<file path="config.mk">
export PLATFORM = ihp-sg13g2
export DESIGN_NAME = mips_multicycle_ctrl_flat
export DESIGN_NICKNAME = d
export VERILOG_FILES = /design/src/rtl/mips_multicycle_ctrl_if.sv /design/src/rtl/mips_multicycle_ctrl.sv /design/src/flat_wrapper.sv
export SDC_FILE = /design/constraint.sdc
export NUM_CORES = 1
export LEC_CHECK = 0
export BUFFER_PORTS_ARGS = -buffer_cell sg13g2_buf_2
export CORE_AREA = 20 20 83 86
export CTS_BUF_LIST = sg13g2_buf_8
export CTS_CLUSTER_DIAMETER = 150
export DETAILED_ROUTE_END_ITERATION = 10
export DIE_AREA = 0 0 103 106
export PLACE_DENSITY_LB_ADDON = 0.12
export SLEW_MARGIN = 20
export SYNTH_ARGS = -nofsm -noshare
export SYNTH_HDL_FRONTEND = slang
export SYNTH_SLANG_ARGS = --single-unit
</file>
<file path="constraint.sdc">
create_clock -name clk -period 1 [get_ports clk]
set_clock_uncertainty 0.05 [all_clocks]
set_input_delay 0.2 -clock clk [delete_from_list [all_inputs] [get_ports clk]]
set_output_delay 0.2 -clock clk [all_outputs]
set_load 0.05 [all_outputs]
</file>
<file path="src/rtl/mips_multicycle_ctrl_if.sv">
// mips_multicycle_ctrl_if
// Bundles the controller's view of the datapath: instruction fields and the
// ALU zero flag come in, mux selects / write enables / ALU control go out.
//   master : the control unit (drives selects and enables)
//   slave  : the datapath (drives op, funct, zero)
interface mips_multicycle_ctrl_if #(
    parameter int OP_WIDTH       = 6,
    parameter int FUNCT_WIDTH    = 6,
    parameter int ALU_CTRL_WIDTH = 3
);
    logic [OP_WIDTH-1:0]       op;
    logic [FUNCT_WIDTH-1:0]    funct;
    logic                      zero;
    logic                      pc_en;
    logic                      iord;
    logic                      mem_write;
    logic                      ir_write;
    logic                      reg_dst;
    logic                      mem_to_reg;
    logic                      reg_write;
    logic                      alu_src_a;
    logic [1:0]                alu_src_b;
    logic [1:0]                pc_src;
    logic [ALU_CTRL_WIDTH-1:0] alu_ctrl;
    logic                      instr_done;
    logic                      illegal_op;

    modport master (
        input  op, funct, zero,
        output pc_en, iord, mem_write, ir_write, reg_dst, mem_to_reg,
               reg_write, alu_src_a, alu_src_b, pc_src, alu_ctrl,
               instr_done, illegal_op
    );

    modport slave (
        output op, funct, zero,
        input  pc_en, iord, mem_write, ir_write, reg_dst, mem_to_reg,
               reg_write, alu_src_a, alu_src_b, pc_src, alu_ctrl,
               instr_done, illegal_op
    );
endinterface

</file>
<file path="src/rtl/mips_multicycle_ctrl.sv">
// mips_multicycle_ctrl
// Main control unit of the multi-cycle MIPS core: a Moore FSM stepping each
// instruction through fetch/decode/execute/memory/writeback, plus the ALU
// decoder.
//   clk   : core clock, rising edge
//   rst_n : asynchronous active-low reset (state forced to FETCH)
//   bus   : master side of mips_multicycle_ctrl_if (op/funct/zero in,
//           datapath selects, write enables, alu_ctrl, status pulses out)
module mips_multicycle_ctrl #(
    parameter int OP_WIDTH       = 6,
    parameter int FUNCT_WIDTH    = 6,
    parameter int ALU_CTRL_WIDTH = 3
) (
    input  logic                    clk,
    input  logic                    rst_n,
    mips_multicycle_ctrl_if.master  bus
);
    localparam logic [OP_WIDTH-1:0] OP_RTYPE = OP_WIDTH'(6'b000000);
    localparam logic [OP_WIDTH-1:0] OP_LW    = OP_WIDTH'(6'b100011);
    localparam logic [OP_WIDTH-1:0] OP_SW    = OP_WIDTH'(6'b101011);
    localparam logic [OP_WIDTH-1:0] OP_BEQ   = OP_WIDTH'(6'b000100);
    localparam logic [OP_WIDTH-1:0] OP_ADDI  = OP_WIDTH'(6'b001000);
    localparam logic [OP_WIDTH-1:0] OP_J     = OP_WIDTH'(6'b000010);

    localparam logic [ALU_CTRL_WIDTH-1:0] ALU_ADD = ALU_CTRL_WIDTH'(3'b010);
    localparam logic [ALU_CTRL_WIDTH-1:0] ALU_SUB = ALU_CTRL_WIDTH'(3'b110);
    localparam logic [ALU_CTRL_WIDTH-1:0] ALU_AND = ALU_CTRL_WIDTH'(3'b000);
    localparam logic [ALU_CTRL_WIDTH-1:0] ALU_OR  = ALU_CTRL_WIDTH'(3'b001);
    localparam logic [ALU_CTRL_WIDTH-1:0] ALU_SLT = ALU_CTRL_WIDTH'(3'b111);

    typedef enum logic [3:0] {
        S_FETCH, S_DECODE, S_MEMADR, S_MEMRD, S_MEMWB, S_MEMWR,
        S_EXECUTE, S_ALUWB, S_BRANCH, S_ADDIEXEC, S_ADDIWB, S_JUMP
    } state_t;

    // Encoding 00 doubles as the "unlisted" value, so idle states add.
    typedef enum logic [1:0] {AO_ADD = 2'b00, AO_SUB = 2'b01, AO_FUNCT = 2'b10} aluop_t;

    state_t state;
    logic   op_legal;

    assign op_legal = (bus.op == OP_LW) || (bus.op == OP_SW) || (bus.op == OP_RTYPE) ||
                      (bus.op == OP_BEQ) || (bus.op == OP_ADDI) || (bus.op == OP_J);

    always_ff @(posedge clk or negedge rst_n) begin
        if (!rst_n) begin
            state <= S_FETCH;
        end else begin
            case (state)
                S_FETCH:    state <= S_DECODE;
                S_DECODE: begin
                    if ((bus.op == OP_LW) || (bus.op == OP_SW)) state <= S_MEMADR;
                    else if (bus.op == OP_RTYPE)                state <= S_EXECUTE;
                    else if (bus.op == OP_BEQ)                  state <= S_BRANCH;
                    else if (bus.op == OP_ADDI)                 state <= S_ADDIEXEC;
                    else if (bus.op == OP_J)                    state <= S_JUMP;
                    else                                        state <= S_FETCH;
                end
                S_MEMADR:   state <= (bus.op == OP_LW) ? S_MEMRD : S_MEMWR;
                S_MEMRD:    state <= S_MEMWB;
                S_EXECUTE:  state <= S_ALUWB;
                S_ADDIEXEC: state <= S_ADDIWB;
                default:    state <= S_FETCH;  // last states and unused codes
            endcase
        end
    end

    logic   pc_write, branch, ir_wr, mem_wr, reg_wr, done, illegal;
    aluop_t aluop;

    always_comb begin
        pc_write       = 1'b0;
        branch         = 1'b0;
        ir_wr          = 1'b0;
        mem_wr         = 1'b0;
        reg_wr         = 1'b0;
        done           = 1'b0;
        illegal        = 1'b0;
        aluop          = AO_ADD;
        bus.iord       = 1'b0;
        bus.reg_dst    = 1'b0;
        bus.mem_to_reg = 1'b0;
        bus.alu_src_a  = 1'b0;
        bus.alu_src_b  = 2'b00;
        bus.pc_src     = 2'b00;
        case (state)
            S_FETCH: begin
                bus.alu_src_b = 2'b01;
                ir_wr         = 1'b1;
                pc_write      = 1'b1;
            end
            S_DECODE: begin
                bus.alu_src_b = 2'b11;
                illegal       = !op_legal;
                done          = !op_legal;
            end
            S_MEMADR: begin
                bus.alu_src_a = 1'b1;
                bus.alu_src_b = 2'b10;
            end
            S_MEMRD: bus.iord = 1'b1;
            S_MEMWB: begin
                bus.mem_to_reg = 1'b1;
                reg_wr         = 1'b1;
                done           = 1'b1;
            end
            S_MEMWR: begin
                bus.iord = 1'b1;
                mem_wr   = 1'b1;
                done     = 1'b1;
            end
            S_EXECUTE: begin
                bus.alu_src_a = 1'b1;
                aluop         = AO_FUNCT;
            end
            S_ALUWB: begin
                bus.reg_dst = 1'b1;
                reg_wr      = 1'b1;
                done        = 1'b1;
            end
            S_BRANCH: begin
                bus.alu_src_a = 1'b1;
                aluop         = AO_SUB;
                bus.pc_src    = 2'b01;
                branch        = 1'b1;
                done          = 1'b1;
            end
            S_ADDIEXEC: begin
                bus.alu_src_a = 1'b1;
                bus.alu_src_b = 2'b10;
            end
            S_ADDIWB: begin
                reg_wr = 1'b1;
                done   = 1'b1;
            end
            S_JUMP: begin
                bus.pc_src = 2'b10;
                pc_write   = 1'b1;
                done       = 1'b1;
            end
            default: ;
        endcase
    end

    // Enables are gated by rst_n so an asserted reset kills them at once,
    // without waiting for the state register to settle.
    assign bus.pc_en      = rst_n & (pc_write | (branch & bus.zero));
    assign bus.ir_write   = rst_n & ir_wr;
    assign bus.mem_write  = rst_n & mem_wr;
    assign bus.reg_write  = rst_n & reg_wr;
    assign bus.instr_done = rst_n & done;
    assign bus.illegal_op = rst_n & illegal;

    always_comb begin
        bus.alu_ctrl = ALU_ADD;
        case (aluop)
            AO_SUB: bus.alu_ctrl = ALU_SUB;
            AO_FUNCT: begin
                case (bus.funct)
                    FUNCT_WIDTH'(6'b100010): bus.alu_ctrl = ALU_SUB;
                    FUNCT_WIDTH'(6'b100100): bus.alu_ctrl = ALU_AND;
                    FUNCT_WIDTH'(6'b100101): bus.alu_ctrl = ALU_OR;
                    FUNCT_WIDTH'(6'b101010): bus.alu_ctrl = ALU_SLT;
                    default:                 bus.alu_ctrl = ALU_ADD;
                endcase
            end
            default: bus.alu_ctrl = ALU_ADD;
        endcase
    end
endmodule

</file>
<file path="src/flat_wrapper.sv">
// flat-port wrapper written by rule: the top's interface ports become plain ports
module mips_multicycle_ctrl_flat 
#(
    parameter int OP_WIDTH       = 6,
    parameter int FUNCT_WIDTH    = 6,
    parameter int ALU_CTRL_WIDTH = 3
)
  (clk, rst_n, bus_op, bus_funct, bus_zero, bus_pc_en, bus_iord, bus_mem_write, bus_ir_write, bus_reg_dst, bus_mem_to_reg, bus_reg_write, bus_alu_src_a, bus_alu_src_b, bus_pc_src, bus_alu_ctrl, bus_instr_done, bus_illegal_op);
  mips_multicycle_ctrl_if #(.OP_WIDTH(OP_WIDTH), .FUNCT_WIDTH(FUNCT_WIDTH), .ALU_CTRL_WIDTH(ALU_CTRL_WIDTH)) bus_i ();
  input  logic clk;
  input  logic rst_n;
  input wire logic [$bits(bus_i.op)-1:0] bus_op;
  input wire logic [$bits(bus_i.funct)-1:0] bus_funct;
  input wire logic [$bits(bus_i.zero)-1:0] bus_zero;
  output wire logic [$bits(bus_i.pc_en)-1:0] bus_pc_en;
  output wire logic [$bits(bus_i.iord)-1:0] bus_iord;
  output wire logic [$bits(bus_i.mem_write)-1:0] bus_mem_write;
  output wire logic [$bits(bus_i.ir_write)-1:0] bus_ir_write;
  output wire logic [$bits(bus_i.reg_dst)-1:0] bus_reg_dst;
  output wire logic [$bits(bus_i.mem_to_reg)-1:0] bus_mem_to_reg;
  output wire logic [$bits(bus_i.reg_write)-1:0] bus_reg_write;
  output wire logic [$bits(bus_i.alu_src_a)-1:0] bus_alu_src_a;
  output wire logic [$bits(bus_i.alu_src_b)-1:0] bus_alu_src_b;
  output wire logic [$bits(bus_i.pc_src)-1:0] bus_pc_src;
  output wire logic [$bits(bus_i.alu_ctrl)-1:0] bus_alu_ctrl;
  output wire logic [$bits(bus_i.instr_done)-1:0] bus_instr_done;
  output wire logic [$bits(bus_i.illegal_op)-1:0] bus_illegal_op;
  assign bus_i.op = bus_op;
  assign bus_i.funct = bus_funct;
  assign bus_i.zero = bus_zero;
  assign bus_pc_en = bus_i.pc_en;
  assign bus_iord = bus_i.iord;
  assign bus_mem_write = bus_i.mem_write;
  assign bus_ir_write = bus_i.ir_write;
  assign bus_reg_dst = bus_i.reg_dst;
  assign bus_mem_to_reg = bus_i.mem_to_reg;
  assign bus_reg_write = bus_i.reg_write;
  assign bus_alu_src_a = bus_i.alu_src_a;
  assign bus_alu_src_b = bus_i.alu_src_b;
  assign bus_pc_src = bus_i.pc_src;
  assign bus_alu_ctrl = bus_i.alu_ctrl;
  assign bus_instr_done = bus_i.instr_done;
  assign bus_illegal_op = bus_i.illegal_op;
  mips_multicycle_ctrl #(.OP_WIDTH(OP_WIDTH), .FUNCT_WIDTH(FUNCT_WIDTH), .ALU_CTRL_WIDTH(ALU_CTRL_WIDTH)) u_core (.clk(clk), .rst_n(rst_n), .bus(bus_i));
endmodule
</file>
==> run summary <==
The flow ran to the end, but the final reports show violations. The checks that failed: setup timing. Buffers inserted during clock tree synthesis total 3. The initial antenna violation count came out at 0.

The number of nets still failing antenna checks after routing was 0. Fraction of the cycle the final worst path needs: 1.17. IR analysis of the VDD net gives a maximum drop of 5.54 mV.

For the max-fanout violation count, the log shows 0. TritonCTS built the clock tree. The die covers 0.0109 sq mm. The floorplan has 16 rows. Final count of hold timing violations: 0. The kind of start point of the critical path was a flop. The count of final max-slew check failures was 0; the largest net degree at the start of global routing was 7.

Final hold analysis gives a worst-case slack of 0.369 ns. The number of cells traversed by the worst register-to-register path was 9. The via count came out at 846. The most used flip-flop cell after synthesis is dfrbpq_1. The tree is rooted in a buf_8. In this run the power spent charging and discharging nets is 0.612 mW. In this run the most used layer during global routing was Metal2. The type of the most critical hold path was input pin to flop. The tools report the overflow left after global routing as 0. The run gives 0 as the global-route track usage on Metal4.

Timing analysis after detailed placement gives a worst setup slack of -0.139 ns. The starting density of the core was 0.256. The max-cap violation count was 0; the CTS H-tree depth was 1. In the routed design, unresolved DRC markers number 0. The run gives 0.120 as the Metal2 layer usage reported by global route.

At the end of routability-driven placement, the weighted congestion stood at 0.550. The count of warnings emitted by yosys was 1; the number of buffers inserted for hold repair after clock tree synthesis was 0. The share of total power in the clock network was 0.175. Cell type with the highest aggregate area in the netlist: dfrbpq_1. Ranked by instance count, the synthesized netlist is headed by nor2_1 (11), o21ai_1 (10), inv_1 (7). After synthesis, the mean cell area works out to 11.8 sq um. Synthesis handed over a netlist of 82 instances. The clock insertion delay at the later pin of the skew report was 0.12 ns.

The number of port buffers is 31. During I/O placement, the number of pins put on the boundary was 32. The part of the Yosys area used for sequential elements was 0.203; the minimum setup slack in the final design was -0.168 ns. Top cell type's share of synthesized area: 0.203. In the post-synthesis netlist, the biggest area contributors are dfrbpq_1 (20%), o21ai_1 (9.4%), nor2_1 (8.3%). Via count of the first global-routing pass: 890.

In this run the deepest clock path goes through 2 buffers. The achievable frequency was 856 MHz; the clock-pin transition on the worst setup and hold timing paths was 0.02 ns. The Metal3 track demand over resource was 0.0685; the maximum net fanout on the critical path was 5.

The logs give 0.92 ns for the arrival time at the worst endpoint and 4 for the total iterations of the first detailed-routing run. After detailed placement, the total cell area comes to 0.00155 sq mm. Number of failing setup endpoints in the final timing report: 17. The register with the highest flop count was u_core.state. With fillers left out, the area of the finished cells amounts to 0.00204 sq mm.

The switching part of the total power was 0.375; the core area was 0.00377 sq mm. The first global-routing pass estimated 5460 um of wire. Using the TritonRoute via totals, the vias-per-cell ratio works out to 4.95. Setup repair after global routing could not meet its margin everywhere. The average wire length per cell after detail routing was 20.0 um. 0 antenna diodes ended up in the layout. The fraction of layout cells with a size suffix above 1 is 0.462, and the layout-stage area growth over the synthesis result is 111%. The placed instance count came out at 153. The leakage power summed over all cells is 127 nW. Category of the critical setup timing path: flop to output port. The tools report the netlist area before placement as 967 sq um. Most numerous cell in the Yosys netlist: nor2_1. The y dimension of the die works out to 106 um.

The relative slew slack was 0.912. The register with the most flip-flops in the layout has 4 of them. Counting instances, the worst hold path has a depth of 5. STA classifies the critical path endpoint as an output port. The transition time at the pin with the least slew margin is 0.220 ns, and the total detailed-routing wirelength is 3410 um.

The worst endpoint required time is 0.75 ns, and the count of clock tree sinks is 4. The finished layout holds 171 standard cells, fillers aside. Initial detailed-routing violation count: 33. The power density of the placed cells came out at 800 mW/mm^2. In the final layout, the registers with the most flip-flops are u_core.state: 4 flops.

Adding up every negative setup slack in the final design gives -1.60 ns. The relative contribution of combinational cells to total power was 0.643. The run gives 97 as the net count after synthesis. The sequential group share of total power came out at 0.182. Post-route minimum period: 1.17 ns. The flop and latch count out of synthesis works out to 4. HPWL after detailed placement: 2590 um. The net count reported at finish came out at 187. The internal cell power came out at 1.02 mW. Number of library cell types mapped by synthesis: 29. The width of the chip works out to 103 um. For this floorplan the total number of well-tap instances is 0. The total global routing track utilization was 0.0451.
layer usage:
| metal | wire, um | vias to the layer above |
|---|---|---|
| Metal5 | 0 | - |
| Metal4 | 129 | 0 |
| Metal3 | 1370 | 26 |
| Metal2 | 1910 | 356 |
| Metal1 | - | 464 |
power groups by stage:
stage          Clock (mW)  Sequential, mW  Combinational (mW)
6_report            0.285           0.297                1.05
5_1_grt             0.304           0.301                1.13
4_1_cts             0.291           0.298                1.04
3_5_place_dp            0           0.293               0.732
3_3_place_gp            0           0.293               0.731
2_1_floorplan           0           0.284               0.486
worst paths after layout:
path / startpoint / to / slack [ns]
worst max-delay path: u_core.state[2]$_DFF_PN0_ / bus_instr_done / -0.17
worst min-delay path: bus_op[4] / u_core.state[1]$_DFF_PN0_ / 0.37
worst max register to register: u_core.state[2]$_DFF_PN0_ / u_core.state[1]$_DFF_PN0_ / 0.02
worst min register to register: u_core.state[3]$_DFF_PN0_ / u_core.state[0]$_DFF_PN0_ / 0.43
max in group asynchronous: rst_n / u_core.state[3]$_DFF_PN0_ / 0.47
min in group asynchronous: rst_n / u_core.state[0]$_DFF_PN0_ / 0.41
cell type report:
class | instances | area [sq um]
Timing Repair Buffer | 89 | 991
Inverter | 7 | 47.2
Clock inverter | 1 | 5.44
Fill cell | 234 | 1730
Clock buffer | 3 | 70.8
Sequential cell | 4 | 203
Multi-Input combinational cell | 67 | 724
stage by stage:
stage                util  total power, mW
floorplan               -            0.770
global placement    0.411             1.02
detailed placement  0.411             1.02
CTS                 0.538             1.62
global route        0.541             1.73
finish              0.541             1.63
kinds of logic (layout without fill, tap and decap cells):
family,Yosys count,after routing,share of synthesized area
buffers and inverters,11,100,0.120
flip-flops,4,4,0.203
XOR/XNOR,3,3,0.0450
AND/OR/NAND/NOR,44,44,0.432
AO/OA/AOI/OAI,20,20,0.201
cells in the final DEF (no fill, tap or decap):
master and instances:
a21o_1 1, a21oi_1 4, a21oi_2 2, a221oi_1 1, a22oi_1 2, and2_1 2
and2_2 1, and3_1 1, buf_1 41, buf_2 29, buf_4 2, buf_8 20
dfrbpq_2 4, inv_1 5, inv_2 2, inv_4 1, nand2_2 3, nand2b_1 4
nand3_1 2, nand4_1 1, nor2_1 4, nor2_2 8, nor2b_1 3, nor2b_2 3
nor3_1 3, nor3_2 2, nor4_1 1, nor4_2 1, o21ai_1 10, or2_1 1
or2_2 1, or3_1 1, or4_1 2, xnor2_1 1, xor2_1 2
critical path, cell delays in order (launching register included):
cell	delay (ns)
dfrbpq_2	0.19
buf_2	0.10
nand2b_1	0.12
a21oi_1	0.11
o21ai_1	0.08
o21ai_1	0.06
buf_4	0.15
timing repair:
action                                  4_1_cts  5_1_grt
pin swaps                                    15        8
setup buffers                                20        4
endpoints found under the setup margin       17       21
resized for setup                            53        8
Note: power is estimated with default switching activity, not from simulation.
